===== src/rtl/reu_pkg.sv =====
`default_nettype none
// ============================================================================
// Module      : reu_pkg
// Description : REU register offsets, transfer codes and register bit positions.
// Revision    : 1.0 - initial release
// ============================================================================
package reu_pkg;

    localparam logic [4:0] c_REG_STATUS    = 5'h00;
    localparam logic [4:0] c_REG_COMMAND   = 5'h01;
    localparam logic [4:0] c_REG_CA_LO     = 5'h02;
    localparam logic [4:0] c_REG_CA_HI     = 5'h03;
    localparam logic [4:0] c_REG_REUA_LO   = 5'h04;
    localparam logic [4:0] c_REG_REUA_HI   = 5'h05;
    localparam logic [4:0] c_REG_REUA_BANK = 5'h06;
    localparam logic [4:0] c_REG_LEN_LO    = 5'h07;
    localparam logic [4:0] c_REG_LEN_HI    = 5'h08;
    localparam logic [4:0] c_REG_IRQ_MASK  = 5'h09;
    localparam logic [4:0] c_REG_ADDR_CTRL = 5'h0A;

    typedef enum logic [1:0] {
        XFER_C64REU = 2'b00,
        XFER_REUC64 = 2'b01,
        XFER_SWAP   = 2'b10,
        XFER_VERIFY = 2'b11
    } xfer_t;

    localparam int c_ST_IRQ        = 7;
    localparam int c_ST_EOB        = 6;
    localparam int c_ST_VERR       = 5;
    localparam int c_CMD_EXEC      = 7;
    localparam int c_CMD_AUTOLOAD  = 5;
    localparam int c_CMD_FF00DIS   = 4;
    localparam int c_MASK_EN       = 7;
    localparam int c_MASK_EOB      = 6;
    localparam int c_MASK_VERR     = 5;
    localparam int c_CTRL_FIXCA    = 7;
    localparam int c_CTRL_FIXREUA  = 6;

endpackage
`default_nettype wire


===== src/rtl/reu_regs_if.sv =====
`default_nettype none
// ============================================================================
// Module      : reu_regs_if
// Description : C64 I/O2 register bus between the cartridge bus and reu_regs.
// Revision    : 1.0 - initial release
// ============================================================================
interface reu_regs_if;
    logic       nIO2;
    logic [4:0] A;
    logic       RnW;
    logic [7:0] Din;
    logic [7:0] Dout;
    logic       DOE;

    modport master (output nIO2, A, RnW, Din, input Dout, DOE);
    modport slave  (input nIO2, A, RnW, Din, output Dout, DOE);
endinterface
`default_nettype wire


===== src/rtl/reu_shadow_counter.sv =====
`default_nettype none
// ============================================================================
// Module      : reu_shadow_counter
// Description : Byte-writable counter with an autoload shadow copy.
// Revision    : 1.0 - initial release
// ============================================================================
module reu_shadow_counter #(
    parameter int               WIDTH     = 16,
    parameter logic [WIDTH-1:0] RESET_VAL = '0
) (
    input  wire logic                       clk,
    input  wire logic                       rst_n,
    input  wire logic [(WIDTH+7)/8-1:0]     wrLane,
    input  wire logic [7:0]                 wrData,
    input  wire logic                       inc,
    input  wire logic                       dec,
    input  wire logic                       reload,
    output logic      [WIDTH-1:0]           value,
    output logic      [WIDTH-1:0]           shadow
);

    logic [WIDTH-1:0] r_value;
    logic [WIDTH-1:0] r_shadow;
    logic [WIDTH-1:0] w_wrMask;
    logic [WIDTH-1:0] w_wrVal;

    always_comb begin
        w_wrMask = '0;
        w_wrVal  = '0;
        for (int i = 0; i < WIDTH; i++) begin
            w_wrMask[i] = wrLane[i / 8];
            w_wrVal[i]  = wrData[i % 8];
        end
    end

    // Register state advances on the falling edge of the bus clock.
    always_ff @(negedge clk or negedge rst_n) begin
        if (!rst_n) begin
            r_value  <= RESET_VAL;
            r_shadow <= RESET_VAL;
        end else if (|wrLane) begin
            r_value  <= (r_value  & ~w_wrMask) | (w_wrVal & w_wrMask);
            r_shadow <= (r_shadow & ~w_wrMask) | (w_wrVal & w_wrMask);
        end else if (reload) begin
            r_value  <= r_shadow;
        end else if (inc) begin
            r_value  <= r_value + WIDTH'(1);
        end else if (dec) begin
            r_value  <= r_value - WIDTH'(1);
        end
    end

    assign value  = r_value;
    assign shadow = r_shadow;

endmodule
`default_nettype wire


===== src/rtl/reu_regs.sv =====
`default_nettype none
// ============================================================================
// Module      : reu_regs
// Description : REC-compatible REU register file at $DF00-$DF1F (mirrored).
// Revision    : 1.0 - initial release
// ============================================================================
module reu_regs
    import reu_pkg::*;
#(
    parameter int         BANK_BITS = 3,
    parameter logic       SIZE_BIT  = 1'b1,
    parameter logic [3:0] VERSION   = 4'd0
) (
    input  wire logic                    PHI2,
    input  wire logic                    nRESET,
    reu_regs_if.slave                    bus,
    input  wire logic                    FF00Wr,
    input  wire logic                    DMA,
    output logic                         Execute,
    output logic [1:0]                   XferType,
    output logic                         Length1,
    input  wire logic                    IncCA,
    input  wire logic                    DecLen,
    input  wire logic                    IncREUA,
    input  wire logic                    XferEnd,
    input  wire logic                    SetEndOfBlock,
    input  wire logic                    SetVerifyErr,
    output logic [15:0]                  CA,
    output logic [16+BANK_BITS-1:0]      REUA,
    output logic                         nIRQ
);

    logic        r_execute;
    logic        r_armed;
    logic        r_cmdExec;
    logic        r_autoload;
    logic        r_ff00Dis;
    xfer_t       r_xferType;
    logic        r_maskEn;
    logic        r_maskEob;
    logic        r_maskVerr;
    logic        r_fixCA;
    logic        r_fixREUA;
    logic        r_eob;
    logic        r_verr;

    logic        w_regWr;
    logic        w_statusRd;
    logic [10:1] w_wrSel;
    logic        w_pending;
    logic        w_reload;
    logic [7:0]  w_bankByte;
    logic [15:0] w_length;
    logic [15:0] w_caShadow;
    logic [15:0] w_lenShadow;
    logic [16+BANK_BITS-1:0] w_reuaShadow;

    assign w_regWr    = !bus.nIO2 && !bus.RnW && !DMA;
    assign w_statusRd = !bus.nIO2 &&  bus.RnW && !DMA && (bus.A == c_REG_STATUS);
    assign w_reload   = XferEnd && r_autoload;

    always_comb begin
        w_wrSel = '0;
        for (int i = 1; i <= 10; i++) begin
            w_wrSel[i] = w_regWr && (bus.A == 5'(i));
        end
    end

    reu_shadow_counter #(.WIDTH(16), .RESET_VAL(16'h0000)) u_ca (
        .clk    (PHI2),
        .rst_n  (nRESET),
        .wrLane ({w_wrSel[c_REG_CA_HI], w_wrSel[c_REG_CA_LO]}),
        .wrData (bus.Din),
        .inc    (IncCA && !r_fixCA),
        .dec    (1'b0),
        .reload (w_reload),
        .value  (CA),
        .shadow (w_caShadow)
    );

    reu_shadow_counter #(.WIDTH(16+BANK_BITS), .RESET_VAL('0)) u_reua (
        .clk    (PHI2),
        .rst_n  (nRESET),
        .wrLane ({w_wrSel[c_REG_REUA_BANK], w_wrSel[c_REG_REUA_HI], w_wrSel[c_REG_REUA_LO]}),
        .wrData (bus.Din),
        .inc    (IncREUA && !r_fixREUA),
        .dec    (1'b0),
        .reload (w_reload),
        .value  (REUA),
        .shadow (w_reuaShadow)
    );

    // Length 0 stands for 65536, so plain modulo decrement is correct.
    reu_shadow_counter #(.WIDTH(16), .RESET_VAL(16'hFFFF)) u_len (
        .clk    (PHI2),
        .rst_n  (nRESET),
        .wrLane ({w_wrSel[c_REG_LEN_HI], w_wrSel[c_REG_LEN_LO]}),
        .wrData (bus.Din),
        .inc    (1'b0),
        .dec    (DecLen),
        .reload (w_reload),
        .value  (w_length),
        .shadow (w_lenShadow)
    );

    always_ff @(negedge PHI2 or negedge nRESET) begin
        if (!nRESET) begin
            r_execute  <= 1'b0;
            r_armed    <= 1'b0;
            r_cmdExec  <= 1'b0;
            r_autoload <= 1'b0;
            r_ff00Dis  <= 1'b1;
            r_xferType <= XFER_C64REU;
        end else begin
            if (w_wrSel[c_REG_COMMAND]) begin
                r_cmdExec  <= bus.Din[c_CMD_EXEC];
                r_autoload <= bus.Din[c_CMD_AUTOLOAD];
                r_ff00Dis  <= bus.Din[c_CMD_FF00DIS];
                r_xferType <= xfer_t'(bus.Din[1:0]);
                if (bus.Din[c_CMD_EXEC] && bus.Din[c_CMD_FF00DIS]) begin
                    r_execute <= 1'b1;
                    r_armed   <= 1'b0;
                end else begin
                    r_armed   <= bus.Din[c_CMD_EXEC];
                end
            end else if (FF00Wr && r_armed) begin
                r_execute <= 1'b1;
                r_armed   <= 1'b0;
            end
            // End of transfer drops Execute on the same edge the sequencer drops DMA.
            if (XferEnd) begin
                r_execute <= 1'b0;
                r_cmdExec <= 1'b0;
                r_ff00Dis <= 1'b1;
            end
        end
    end

    always_ff @(negedge PHI2 or negedge nRESET) begin
        if (!nRESET) begin
            r_maskEn   <= 1'b0;
            r_maskEob  <= 1'b0;
            r_maskVerr <= 1'b0;
            r_fixCA    <= 1'b0;
            r_fixREUA  <= 1'b0;
            r_eob      <= 1'b0;
            r_verr     <= 1'b0;
        end else begin
            if (w_wrSel[c_REG_IRQ_MASK]) begin
                r_maskEn   <= bus.Din[c_MASK_EN];
                r_maskEob  <= bus.Din[c_MASK_EOB];
                r_maskVerr <= bus.Din[c_MASK_VERR];
            end
            if (w_wrSel[c_REG_ADDR_CTRL]) begin
                r_fixCA    <= bus.Din[c_CTRL_FIXCA];
                r_fixREUA  <= bus.Din[c_CTRL_FIXREUA];
            end
            if (w_statusRd) begin
                r_eob  <= 1'b0;
                r_verr <= 1'b0;
            end
            if (SetEndOfBlock) r_eob  <= 1'b1;
            if (SetVerifyErr)  r_verr <= 1'b1;
        end
    end

    assign w_pending = r_maskEn && ((r_maskEob && r_eob) || (r_maskVerr && r_verr));

    always_comb begin
        w_bankByte                  = 8'hFF;
        w_bankByte[BANK_BITS-1:0]   = REUA[16 +: BANK_BITS];
        case (bus.A)
            c_REG_STATUS:    bus.Dout = {w_pending, r_eob, r_verr, SIZE_BIT, VERSION};
            c_REG_COMMAND:   bus.Dout = {r_cmdExec, 1'b0, r_autoload, r_ff00Dis, 2'b11, r_xferType};
            c_REG_CA_LO:     bus.Dout = CA[7:0];
            c_REG_CA_HI:     bus.Dout = CA[15:8];
            c_REG_REUA_LO:   bus.Dout = REUA[7:0];
            c_REG_REUA_HI:   bus.Dout = REUA[15:8];
            c_REG_REUA_BANK: bus.Dout = w_bankByte;
            c_REG_LEN_LO:    bus.Dout = w_length[7:0];
            c_REG_LEN_HI:    bus.Dout = w_length[15:8];
            c_REG_IRQ_MASK:  bus.Dout = {r_maskEn, r_maskEob, r_maskVerr, 5'b11111};
            c_REG_ADDR_CTRL: bus.Dout = {r_fixCA, r_fixREUA, 6'b111111};
            default:         bus.Dout = 8'hFF;
        endcase
    end

    assign bus.DOE  = !bus.nIO2 && bus.RnW && !DMA;
    assign Execute  = r_execute;
    assign XferType = r_xferType;
    assign Length1  = (w_length == 16'h0001);
    assign nIRQ     = !w_pending;

endmodule
`default_nettype wire


===== src/flat_wrapper.sv =====
// flat-port wrapper written by rule: the top's interface ports become plain ports
module reu_regs_flat import reu_pkg::*;
#(
    parameter int         BANK_BITS = 3,
    parameter logic       SIZE_BIT  = 1'b1,
    parameter logic [3:0] VERSION   = 4'd0
)
  (PHI2, nRESET, FF00Wr, DMA, Execute, XferType, Length1, IncCA, DecLen, IncREUA, XferEnd, SetEndOfBlock, SetVerifyErr, CA, REUA, nIRQ, bus_nIO2, bus_A, bus_RnW, bus_Din, bus_Dout, bus_DOE);
  reu_regs_if bus_i ();
  input  wire logic PHI2;
  input  wire logic nRESET;
  input  wire logic FF00Wr;
  input  wire logic DMA;
  output logic Execute;
  output logic [1:0] XferType;
  output logic Length1;
  input  wire logic IncCA;
  input  wire logic DecLen;
  input  wire logic IncREUA;
  input  wire logic XferEnd;
  input  wire logic SetEndOfBlock;
  input  wire logic SetVerifyErr;
  output logic [15:0] CA;
  output logic [16+BANK_BITS-1:0] REUA;
  output logic nIRQ;
  input wire logic [$bits(bus_i.nIO2)-1:0] bus_nIO2;
  input wire logic [$bits(bus_i.A)-1:0] bus_A;
  input wire logic [$bits(bus_i.RnW)-1:0] bus_RnW;
  input wire logic [$bits(bus_i.Din)-1:0] bus_Din;
  output wire logic [$bits(bus_i.Dout)-1:0] bus_Dout;
  output wire logic [$bits(bus_i.DOE)-1:0] bus_DOE;
  assign bus_i.nIO2 = bus_nIO2;
  assign bus_i.A = bus_A;
  assign bus_i.RnW = bus_RnW;
  assign bus_i.Din = bus_Din;
  assign bus_Dout = bus_i.Dout;
  assign bus_DOE = bus_i.DOE;
  reu_regs #(.BANK_BITS(BANK_BITS), .SIZE_BIT(SIZE_BIT), .VERSION(VERSION)) u_core (.PHI2(PHI2), .nRESET(nRESET), .bus(bus_i), .FF00Wr(FF00Wr), .DMA(DMA), .Execute(Execute), .XferType(XferType), .Length1(Length1), .IncCA(IncCA), .DecLen(DecLen), .IncREUA(IncREUA), .XferEnd(XferEnd), .SetEndOfBlock(SetEndOfBlock), .SetVerifyErr(SetVerifyErr), .CA(CA), .REUA(REUA), .nIRQ(nIRQ));
endmodule

===== config.mk =====
export PLATFORM = asap7
export DESIGN_NAME = reu_regs_flat
export DESIGN_NICKNAME = d
export VERILOG_FILES = /design/src/rtl/reu_pkg.sv /design/src/rtl/reu_regs_if.sv /design/src/rtl/reu_shadow_counter.sv /design/src/rtl/reu_regs.sv /design/src/flat_wrapper.sv
export SDC_FILE = /design/constraint.sdc
export NUM_CORES = 1
export LEC_CHECK = 0
export ABC_AREA = 1
export BUFFER_PORTS_ARGS = -buffer_cell BUFx2_ASAP7_75t_R
export CAP_MARGIN = 40
export CORE_UTILIZATION = 45
export CORNER = TC
export CTS_CLUSTER_DIAMETER = 50
export DETAILED_ROUTE_END_ITERATION = 7
export HOLD_SLACK_MARGIN = 2.0
export PLACE_DENSITY = 0.68
export SYNTH_ARGS = -nofsm -noshare
export SYNTH_HDL_FRONTEND = slang
export SYNTH_SLANG_ARGS = --single-unit

===== constraint.sdc =====
# times in ps, capacitances in fF
create_clock -name PHI2 -period 400 [get_ports PHI2]
set_input_delay 120 -clock PHI2 [delete_from_list [all_inputs] [get_ports PHI2]]
set_output_delay 120 -clock PHI2 [all_outputs]
set_load 0.5 [all_outputs]

# Yosys cells after proc, flatten, opt, wreduce, memory -nomap -nowiden
# Cells that the tools add are included.
# word_totals
output_inout_bits,49
regBits,116
# classes
n_mux,24
reduce_logical,43
n_bitwise,18
add_sub_neg,3
eq_ne,12
# ops
cell,count
$and 16x16->16,6
$mux 16,6
$pmux 8 s11,1
$or 16x16->16,4
$and 19x19->19,3
$mux 19,3
$or 19x19->19,2
$not 16->16,2
$logic_and 1x1->1,23
$eq 5x3->1 const B,4
$add 19x1->19 const B,1
$not 19->19,1
$add 16x1->16 const B,1
$eq 16x1->1 const B,1
$sub 16x1->16 const B,1
$eq 5x4->1 const B,3
$mux 1,14
$reduce_bool 3->1,4
$eq 5x2->1 const B,2
$reduce_bool 2->1,4
$logic_not 1->1,6
$eq 5x1->1 const B,1
$logic_not 5->1,1
$reduce_or 2->1,2
4 further kinds,4

# Logic depth before layout (Yosys ltp)
# Gate-level depths: netlist of run 1.
# logic_depth
word_depth,8
depth_mapped,10
depth_no_buf,10

# By module
# A second synthesis of run 1 with hierarchy kept.
# hier_totals
hier_cells,1318
hier_area_um2,159.636
# by_module_without_submodules
module,area_per_inst_um2,cells_per_inst,seq_area_each_um2,n_inst
reu_shadow_counter (u_core.u_reua),46.452,373,14.405,1
reu_shadow_counter (u_core.u_len),41.232,343,12.131,1
reu_shadow_counter (u_core.u_ca),39.687,324,12.131,1
reu_regs,32.266,278,5.307,1

==> run summary, run 1 <==
Asr flop ratio synth -> 100%
Largest stage delay on the critical path -> 63 ps
Most numerous cell types in the synthesized netlist -> INVx1_ASAP7_75t_R (131), NOR2x1_ASAP7_75t_R (121), DFFASRHQNx1_ASAP7_75t_R (116), AO21x1_ASAP7_75t_R (106), NAND2x1_ASAP7_75t_R (82)
Total setup violations reported at the end of the flow -> 162
Headroom to the max-slew limit -> 63.7%
Via density per instance -> 6.66
Share of synthesized area occupied by flip-flops and latches -> 36.4%
Class of the tightest hold or removal check -> flip-flop to flip-flop
Overall Global Routing Usage -> 12.4%
Gpl congestion -> 0.604
Result of the run -> finished, violations left
Die Outline Area -> 338 sq um
# nets final -> 1563
Latest clock arrival within the worst-skew pair -> 97 ps
Synth Flop Type -> DFFASRHQNx1_ASAP7_75t_R
Cell Rows -> 60
Post-Place Setup Slack -> -164 ps
Port Buf Inserts -> 73
Sort of element at the end of the critical path -> output pin
Cell Area, Synth -> 121 sq um
Hpwl dp -> 2.46 mm
Number of sinks on the clock net -> 116
Logic depth of the worst register-to-register path -> 12
Final Total Pwr -> 2.05 mW
RR Endpoint -> u_core.u_reua.value[17]$_DFFE_NN0P_
Drt first pass iters -> 4
First-pass GRT wire length -> 5.34 mm
Mean instance size in the synthesized netlist -> 0.127 sq um
Area Overhead vs Synth -> 53.4%
Filler cell count in the final layout -> 1242
Cell with the most instances after synthesis -> INVx1_ASAP7_75t_R
Data arrival time of the critical path -> 488 ps
Transition time of the tightest slew-check pin -> 116 ps
Chip Height -> 18.4 um
Total gr overflow -> 0
Critical path start-end classification -> flip-flop to output pin
Via count of the first global-routing pass -> 10.5k
Fraction of final layout cells with drive strength greater than 1 -> 43.5%
Largest net degree at the start of global routing -> 38
Simple-gate share of the synthesized area -> 27.2%
Leakage power -> 190 nW
Final core area utilization -> 70.0%
Core box area -> 265 sq um
Number of nets still failing antenna checks after routing -> 0
Setup TNS -> -11324 ps
Clock slew at reported path FFs -> 10 ps
Number of pins exceeding their max-slew limit in the final report -> 0
Slowest CP cell -> DFFASRHQNx1_ASAP7_75t_R
Cells taking the most area after synthesis -> DFFASRHQNx1_ASAP7_75t_R (36%), NOR2x1_ASAP7_75t_R (8.8%), AO21x1_ASAP7_75t_R (7.7%)
I/O pin count -> 74
Critical Path Start Type -> flip-flop
Fraction of synthesized cell area in xor and xnor cells -> 1.86%
Final number of hold-violating endpoints -> 0
Area share of the largest cell type after synthesis -> 36.4%
DP Area -> 153 sq um
Yosys cell types -> 41
Per-cell routed wire length -> 2.09 um
Top fanout value on the critical path -> 2
Violation count after the first detailed-route iteration -> 209
Cells after DPL -> 1436
Worst clock skew on the final layout -> 7.50 ps
Final cell count without fillers -> 1671
Post-route DRC violation count -> 0
Data required time of the worst path -> 280 ps
Ordered list of cells on the worst path -> NAND2x1 -> NOR2x1 -> NAND2x1 -> NOR2x1 -> AND5x1 -> BUFx3
Worst hold slack after final layout -> 57.5 ps
Width of the die -> 18.4 um
WL final -> 3.49 mm
Inserted Clock Buffers -> 17
Cell chosen for the clock root -> BUFx4_ASAP7_75t_R
Starting utilization of the core area -> 45.6%
Worst Hold Depth -> 1
CTS H-Tree Depth -> 4
Number of max-cap violations -> 0
Number of warnings issued by yosys -> 1
Combinational family with the most area after synthesis -> simple AND/OR/NAND/NOR gates
Flop and latch count out of synthesis -> 116
Post-synth top area cell -> DFFASRHQNx1_ASAP7_75t_R
Number of diodes added for antenna fixing -> 0
Setup repair after global routing missed its margin -> true
Power density relative to cell area -> 11000 mW/mm^2
Origin of the worst min-delay path -> u_core.u_reua.shadow[0]$_DFFE_NN0P_
Violated checks -> negative setup slack
Area of all placed cells without fillers -> 186 sq um
Maximum clock path buffer count -> 2
Share of synthesized cell area in full adder, half adder and majority cells -> 0%
Synth Instances -> 954
Area fraction in compound gates after synthesis -> 25.8%
Reg-to-Reg Start -> u_core.u_reua.value[2]$_DFFE_NN0P_
Worst voltage drop across the vdd grid -> 6.74 mV
Setup ws final -> -208 ps
Via count -> 11.1k
Endpoint of the worst hold-timing path -> u_core.u_reua.shadow[0]$_DFFE_NN0P_
Critical path startpoint -> u_core.u_len.value[6]$_DFFE_NN1P_
TritonCTS clock tree -> built
Internal reg-to-reg setup slack -> 42 ps
[cell type report]
type                       count  area, sq um  area share [%]
multi-input combinational    653         72.9            39.3
inverter                     148         7.87            4.24
tap                          120         3.50            1.89
tie                          116         5.07            2.73
clock buffer                  21         5.12            2.76
clock inverter               127         6.01            3.24
timing repair inverter         1       0.0583          0.0314
sequential                   116         44.0            23.7
timing repair buffer         369         41.1            22.1
[power breakdown]
part / leakage, nW / internal [mW] / switching (mW)
Combinational: 159 / 0.565 / 0.440
Sequential: 20.0 / 0.392 / 0.0568
Clock: 11.6 / 0.333 / 0.259
[routing by layer]
metal / vias to the layer above / wire length [um] / track usage (%)
M1: 4135 / - / -
M2: 6034 / 1160 / 27.4
M3: 831 / 1800 / 25.8
M4: 133 / 428 / 3.64
M5: 2 / 101 / 3.80
M6: 0 / 0 / 0
M7: - / 0 / 0
[registers in the layout, summed over array words and instances, names as in the netlist, 2 cells and up]
register and cells:
u_core.XferType 2, u_core.u_ca.shadow 16, u_core.u_ca.value 16, u_core.u_len.shadow 16
u_core.u_len.value 16, u_core.u_reua.shadow 19, u_core.u_reua.value 19
[worst max-delay path: cells and delay by family (launching register included)]
family | cells | cell delay (ps)
buf+inv | 1 | 18
flops | 1 | 63
simple gates | 5 | 110
[cells in the final DEF (no fill, tap or decap), drive strengths merged, types with 31 or more instances in the layout]
cell type	n
OAI21	57
AO21	107
NOR2	128
BUF	390
DFFASRHQN	116
OA21	41
AOI21	63
INV	275
AND3	31
NAND2	92
AND2	60
TIEHI	116
[worst max path at each step]
| stage | slack, ps | depth (start not counted) | to |
|---|---|---|---|
| detailed placement | -164 | 8 | u_core.u_ca.value[7]$_DFFE_NN0P_ |
| CTS | -205 | 6 | Length1 |
| global placement | -162 | 8 | u_core.u_ca.value[7]$_DFFE_NN0P_ |
| finish | -208 | 6 | Length1 |
| floorplan | -136 | 9 | u_core.u_reua.value[0]$_DFFE_NN0P_ |
| global route | -221 | 6 | Length1 |
[cell families after synthesis]
kind of cell | count (synthesis)
AO/OA/AOI/OAI | 292
XOR/XNOR | 14
buffers and inverters | 184
flip-flops | 116
other | 1
AND/OR/NAND/NOR | 347
[what timing repair did]
action,in CTS,in global routing
setup buffers,72,45
endpoints found under the setup margin,162,161
gates resized for setup,293,47
gates cloned,4,0
hold buffers,0,0
pin swaps,71,38
(Power assumes the default switching activity.)
==> run 2, diff against run 1 <==
--- a/config.mk
+++ b/config.mk
@@ -13,6 +13,7 @@
 export CTS_CLUSTER_DIAMETER = 50
 export DETAILED_ROUTE_END_ITERATION = 7
 export HOLD_SLACK_MARGIN = 2.0
+export MAX_ROUTING_LAYER = M5
 export PLACE_DENSITY = 0.68
 export SYNTH_ARGS = -nofsm -noshare
 export SYNTH_HDL_FRONTEND = slang
==> run 2 against run 1 <==
Compared with the run above:
- the flow still finishes with violations (negative setup slack)
- critical path depth grew 1
- clock-buffer cell count grew 2
- first-iteration DRC count shrank 17%
- utilization shrank 0.60 points
- design area shrank 0.86%
- non-clock buffer count shrank 3
- flip-flop and latch count is the same
- sequential power is essentially flat
- largest cell class unchanged
==> run summary, run 2 (synthesis results as in run 1) <==
Per-cell routed wire length -> 2.03 um
Final number of hold-violating endpoints -> 0
Chip Height -> 18.4 um
Largest net degree at the start of global routing -> 37
Worst voltage drop across the vdd grid -> 6.58 mV
Total setup violations reported at the end of the flow -> 162
Most frequent standard cell in the layout excluding fill and tap cells -> BUFx3_ASAP7_75t_R
Hold bufs inserted after CTS -> 0
Latest clock arrival within the worst-skew pair -> 98 ps
Number of buffer and inverter instances along the worst setup path -> 3
Via count -> 10.9k
Port Buf Inserts -> 73
Sort of element at the end of the critical path -> output pin
Die Outline Area -> 338 sq um
Inserted Clock Buffers -> 17
Worst clock skew on the final layout -> 9.52 ps
Critical path start-end classification -> flip-flop to output pin
Core box area -> 265 sq um
Post-route DRC violation count -> 0
Drt first pass iters -> 4
Total gr overflow -> 0
Cells after DPL -> 1431
Cell chosen for the clock root -> BUFx4_ASAP7_75t_R
Hpwl dp -> 2.47 mm
Via count of the first global-routing pass -> 10.1k
Headroom to the max-slew limit -> 73.7%
Cell type with the highest occurrence count on the critical path -> BUFx3_ASAP7_75t_R
Result of the run -> finished, violations left
Fraction of final layout cells with drive strength greater than 1 -> 43.1%
Number of sinks on the clock net -> 116
CTS H-Tree Depth -> 4
Class of the tightest hold or removal check -> flip-flop to flip-flop
Filler cell count in the final layout -> 1311
Overall Global Routing Usage -> 15.7%
Transition time of the tightest slew-check pin -> 84.1 ps
# nets final -> 1559
I/O pin count -> 74
Leakage power -> 186 nW
Via density per instance -> 6.52
Setup ws final -> -207 ps
Violated checks -> negative setup slack
Top fanout value on the critical path -> 3
Worst Hold Depth -> 1
Number of max-cap violations -> 0
Power density relative to cell area -> 11200 mW/mm^2
Final cell count without fillers -> 1666
Clock slew at reported path FFs -> 12 ps
Starting utilization of the core area -> 45.6%
Area Overhead vs Synth -> 52.1%
Critical Path Start Type -> flip-flop
Number of nets still failing antenna checks after routing -> 0
Number of pins exceeding their max-slew limit in the final report -> 0
Depth of the critical timing path with buffers and inverters included -> 7
Violation count after the first detailed-route iteration -> 173
Final Total Pwr -> 2.06 mW
Maximum clock path buffer count -> 2
Largest stage delay on the critical path -> 61 ps
Setup TNS -> -11076 ps
Cell Rows -> 60
Data arrival time of the critical path -> 487 ps
Highest-count cells in the layout ignoring fill and taps -> BUFx3_ASAP7_75t_R (234), INVx1_ASAP7_75t_R (204), DFFASRHQNx1_ASAP7_75t_R (116), TIEHIx1_ASAP7_75t_R (116), AO21x1_ASAP7_75t_R (104)
Data required time of the worst path -> 280 ps
TritonCTS clock tree -> built
Slowest CP cell -> DFFASRHQNx1_ASAP7_75t_R
Family of cells with the greatest summed delay on the critical path -> simple AND/OR/NAND/NOR gates
Ordered list of cells on the worst path -> INVx2 -> BUFx3 -> AND3x1 -> OR3x1 -> NOR2x1 -> NAND2x1 -> BUFx3
Logic depth of the worst register-to-register path -> 12
Setup repair after global routing missed its margin -> true
First-pass GRT wire length -> 5.16 mm
Width of the die -> 18.4 um
Gpl congestion -> 0.677
Number of diodes added for antenna fixing -> 0
WL final -> 3.37 mm
-- run 2: cell count changes in the layout (fill, tap and decap cells not counted), sizes merged --
cell and delta:
INV -3, CKINVDC -1, BUF -1
-- run 2: metal layers --
metal	share of wire, %	routed length, um	GRT usage, %
M2	35	1170	27.1
M3	51	1730	24.4
M4	12	396	3.89
M5	2.5	84	3.49
M6	0	0	-
M7	0	0	-
-- run 2: final timing paths --
path,start,end,slack (ps)
worst max-delay path,u_core.r_eob$_DFFE_NN0P_,bus_Dout[6],-207
min in group asynchronous,nRESET,u_core.u_len.shadow[11]$_DFFE_NN1P_,254
worst min-delay path,u_core.u_len.shadow[11]$_DFFE_NN1P_,u_core.u_len.shadow[11]$_DFFE_NN1P_,56
max in group asynchronous,nRESET,u_core.u_reua.value[8]$_DFFE_NN0P_,81
worst max register to register,u_core.u_reua.value[0]$_DFFE_NN0P_,u_core.u_reua.value[17]$_DFFE_NN0P_,32
worst min register to register,u_core.u_len.shadow[11]$_DFFE_NN1P_,u_core.u_len.shadow[11]$_DFFE_NN1P_,56
-- run 2: layout make-up --
class                      count  area [sq um]  area share, %
inverter                     148          7.83           4.26
timing repair buffer         366          40.1           21.8
clock buffer                  23          5.53           3.00
tie                          116          5.07           2.76
clock inverter               124          5.66           3.08
multi-input combinational    653          72.3           39.3
tap                          120          3.50           1.90
sequential                   116          44.0           23.9
-- run 2: per-stage QoR --
stage	util (%)	cell area (sq um)	setup slack (ps)	hold slack (ps)
finish	69.4	184	-207	56.2
global route	69.4	184	-217	58.2
global placement	57.8	153	-157	56.6
detailed placement	57.8	153	-159	57.4
floorplan	-	128	-136	54.6
CTS	67.5	179	-207	56.9
-- run 2: repair_timing --
action,CTS,global route
setup buffers,60,49
gates resized for setup,263,57
pin swaps,66,46
gates cloned,7,0
hold endpoints to repair,0,0
setup endpoints to repair,162,159
-- run 2: report_power, final --
part / leakage (nW) / switching, mW / internal (mW)
clock network: 12.1 / 0.255 / 0.352
logic: 154 / 0.435 / 0.567
registers: 20.0 / 0.0564 / 0.392
==> run 3, diff against run 2 <==
--- a/config.mk
+++ b/config.mk
@@ -5,7 +5,6 @@
 export SDC_FILE = /design/constraint.sdc
 export NUM_CORES = 1
 export LEC_CHECK = 0
-export ABC_AREA = 1
 export BUFFER_PORTS_ARGS = -buffer_cell BUFx2_ASAP7_75t_R
 export CAP_MARGIN = 40
 export CORE_UTILIZATION = 45
@@ -17,4 +16,6 @@
 export PLACE_DENSITY = 0.68
 export SYNTH_ARGS = -nofsm -noshare
 export SYNTH_HDL_FRONTEND = slang
+export SYNTH_HIERARCHICAL = 1
+export SYNTH_MINIMUM_KEEP_SIZE = 0
 export SYNTH_SLANG_ARGS = --single-unit
==> run 3 against run 2 <==
Compared with the run above:
- wire length up 41%
- via count is 36% higher
- power shrank 3.8%
- global-route usage grew 1.6 points
- die area rose by 20%
- clock-buffer cell count shrank 3
- synthesized area up 22%
- hold slack better by 16 ps
- critical path depth down 1
- synthesized cell count up 26%
- clock skew down 1.1 ps
- the run still ends with negative setup slack unresolved
- cell count is 18% higher
==> run summary, run 3 <==
Most numerous cell types in the synthesized netlist -> INVx1_ASAP7_75t_R (172), DFFASRHQNx1_ASAP7_75t_R (116), NAND2x1_ASAP7_75t_R (113), OA21x2_ASAP7_75t_R (107), AO21x1_ASAP7_75t_R (82)
Number of max-cap violations -> 0
Die Outline Area -> 406 sq um
Via density per instance -> 7.52
Area share of the largest cell type after synthesis -> 29.7%
Filler cell count in the final layout -> 1453
Width of the die -> 20.1 um
Mean instance size in the synthesized netlist -> 0.124 sq um
Port Buf Inserts -> 73
WL final -> 4.76 mm
Overall Global Routing Usage -> 17.3%
# nets final -> 1842
Internal reg-to-reg setup slack -> 15 ps
Flop and latch count out of synthesis -> 116
Chip Height -> 20.1 um
Sort of element at the end of the critical path -> output pin
Via count -> 14.7k
Latest clock arrival within the worst-skew pair -> 98 ps
Hpwl dp -> 3.30 mm
Power density relative to cell area -> 9020 mW/mm^2
Total setup violations reported at the end of the flow -> 163
Violation count after the first detailed-route iteration -> 467
Headroom to the max-slew limit -> 76.7%
Number of pins exceeding their max-slew limit in the final report -> 0
Total gr overflow -> 0
Most frequent standard cell in the layout excluding fill and tap cells -> BUFx3_ASAP7_75t_R
Critical path start-end classification -> flip-flop to output pin
DP Area -> 184 sq um
Cells taking the most area after synthesis -> DFFASRHQNx1_ASAP7_75t_R (30%), OA21x2_ASAP7_75t_R (7.4%), NAND2x1_ASAP7_75t_R (6.7%)
Setup ws final -> -231 ps
Post-route DRC violation count -> 0
Post-synth top area cell -> DFFASRHQNx1_ASAP7_75t_R
M2 routed wirelength after detailed routing -> 1.53 mm
Worst Hold Depth -> 2
Setup repair after global routing missed its margin -> true
Core box area -> 322 sq um
Endpoint of the worst hold-timing path -> u_core/u_reua/shadow[13]$_DFFE_NN0P_
Critical Path Start Type -> flip-flop
Result of the run -> finished, violations left
Hold bufs inserted after CTS -> 0
Maximum clock path buffer count -> 2
Setup TNS -> -13454 ps
Post-Place Setup Slack -> -211 ps
Number of nets still failing antenna checks after routing -> 0
Data arrival time of the critical path -> 511 ps
Worst voltage drop across the vdd grid -> 3.76 mV
M4 WL post-DR -> 657 um
Inserted Clock Buffers -> 17
Cell with the most instances after synthesis -> INVx1_ASAP7_75t_R
Logic depth of the worst register-to-register path -> 9
Fraction of final layout cells with drive strength greater than 1 -> 49.5%
CTS H-Tree Depth -> 4
Highest-count cells in the layout ignoring fill and taps -> BUFx3_ASAP7_75t_R (305), INVx1_ASAP7_75t_R (236), DFFASRHQNx1_ASAP7_75t_R (116), TIEHIx1_ASAP7_75t_R (116), OA21x2_ASAP7_75t_R (107)
Class of the tightest hold or removal check -> flip-flop to flip-flop
Area used by sequential logic in the layout -> 44.0 sq um
Area of the multi-input gates -> 93.1 sq um
Highest Signal Layer -> M5
Worst clock skew on the final layout -> 8.41 ps
TritonCTS clock tree -> built
Area Overhead vs Synth -> 48.4%
Cell chosen for the clock root -> BUFx4_ASAP7_75t_R
Data required time of the worst path -> 280 ps
Asr flop ratio synth -> 100%
I/O pin count -> 74
Clock slew at reported path FFs -> 10 ps
Number of warnings issued by yosys -> 36
Violated checks -> negative setup slack
Leakage power -> 216 nW
Area of all placed cells without fillers -> 220 sq um
Transition time of the tightest slew-check pin -> 74.5 ps
First-pass GRT wire length -> 6.84 mm
Number of diodes added for antenna fixing -> 0
Per-cell routed wire length -> 2.43 um
Yosys cell types -> 49
Wire length on M3 -> 2.40 mm
Origin of the worst min-delay path -> u_core/u_reua/shadow[13]$_DFFE_NN0P_
Starting utilization of the core area -> 45.9%
Synth Instances -> 1199
Final number of hold-violating endpoints -> 0
Number of sinks on the clock net -> 116
Cell Area, Synth -> 148 sq um
RR Endpoint -> u_core/u_ca/value[7]$_DFFE_NN0P_
Gpl congestion -> 0.675
Share of synthesized area occupied by flip-flops and latches -> 29.7%
Synth Flop Type -> DFFASRHQNx1_ASAP7_75t_R
Final core area utilization -> 68.2%
Drt first pass iters -> 4
Cell Rows -> 66
Top fanout value on the critical path -> 2
Reg-to-Reg Start -> u_core/u_ca/value[1]$_DFFE_NN0P_
Largest net degree at the start of global routing -> 41
Via count of the first global-routing pass -> 13.1k
run 3: layout make-up:
cell class / count / area share (%)
Tie cell: 123 / 2.45
Clock buffer: 20 / 1.92
Multi-Input combinational cell: 805 / 42.4
Timing Repair Buffer: 456 / 23.5
Tap cell: 132 / 1.75
Clock inverter: 128 / 3.68
Sequential cell: 116 / 20.0
Inverter: 179 / 4.30
run 3: timing repair:
action / in CTS / in global routing
cloned: 5 / 5
setup endpoints to repair: 164 / 153
setup buffers: 71 / 87
pin swaps: 101 / 80
resized for setup: 247 / 106
run 3: cell families after synthesis:
family                   synth area share [%]
XOR/XNOR                                 7.40
AND/OR/NAND/NOR                          24.1
AO/OA/AOI/OAI                            27.7
flip-flops                               29.7
adder cells (fa/ha/maj)                 0.414
buffers and inverters                    10.6
other                                   0.148
run 3: power breakdown:
part / switching (mW) / internal [mW] / leakage (nW) / total (mW)
combinational: 0.447 / 0.566 / 186 / 1.01
clock: 0.286 / 0.291 / 11.0 / 0.578
sequential: 0.0427 / 0.348 / 19.2 / 0.391
run 3: stage by stage:
stage	power [mW]	cells	hold WS (ps)
5_1_grt	2.05	1959	73.1
3_5_place_dp	1.32	1696	71.8
6_report	1.98	1959	71.9
4_1_cts	1.92	1895	69.3
2_1_floorplan	1.07	1317	68.6
3_3_place_gp	1.31	1696	71.4
run 3: routing by layer:
metal,vias up,track usage (%)
M1,5292,-
M2,7847,29.6
M3,1413,27.1
M4,177,3.96
M5,0,4.04
M6,0,-
M7,-,-
run 3: worst max-delay path: stages, from the launching register on:
cell                     delay, ps
DFFASRHQNx1_ASAP7_75t_R         62
INVx2_ASAP7_75t_R               16
AO21x1_ASAP7_75t_R              24
AO221x1_ASAP7_75t_R             27
AO221x1_ASAP7_75t_R             31
OR4x1_ASAP7_75t_R               35
BUFx3_ASAP7_75t_R               20
run 3: worst max-delay path by stage:
| stage | startpoint | end | depth (start not counted) | slack, ps |
|---|---|---|---|---|
| after global routing | u_core/u_len/value[12]$_DFFE_NN1P_ | bus_Dout[4] | 6 | -239 |
| after global placement | IncREUA | u_core/u_reua/value[12]$_DFFE_NN0P_ | 10 | -210 |
| after detailed placement | IncREUA | u_core/u_reua/value[12]$_DFFE_NN0P_ | 10 | -211 |
| final | u_core/u_len/value[12]$_DFFE_NN1P_ | bus_Dout[4] | 6 | -231 |
| after CTS | u_core/u_len/value[12]$_DFFE_NN1P_ | bus_Dout[4] | 6 | -228 |
| after floorplan | IncREUA | u_core/u_reua/value[12]$_DFFE_NN0P_ | 9 | -184 |
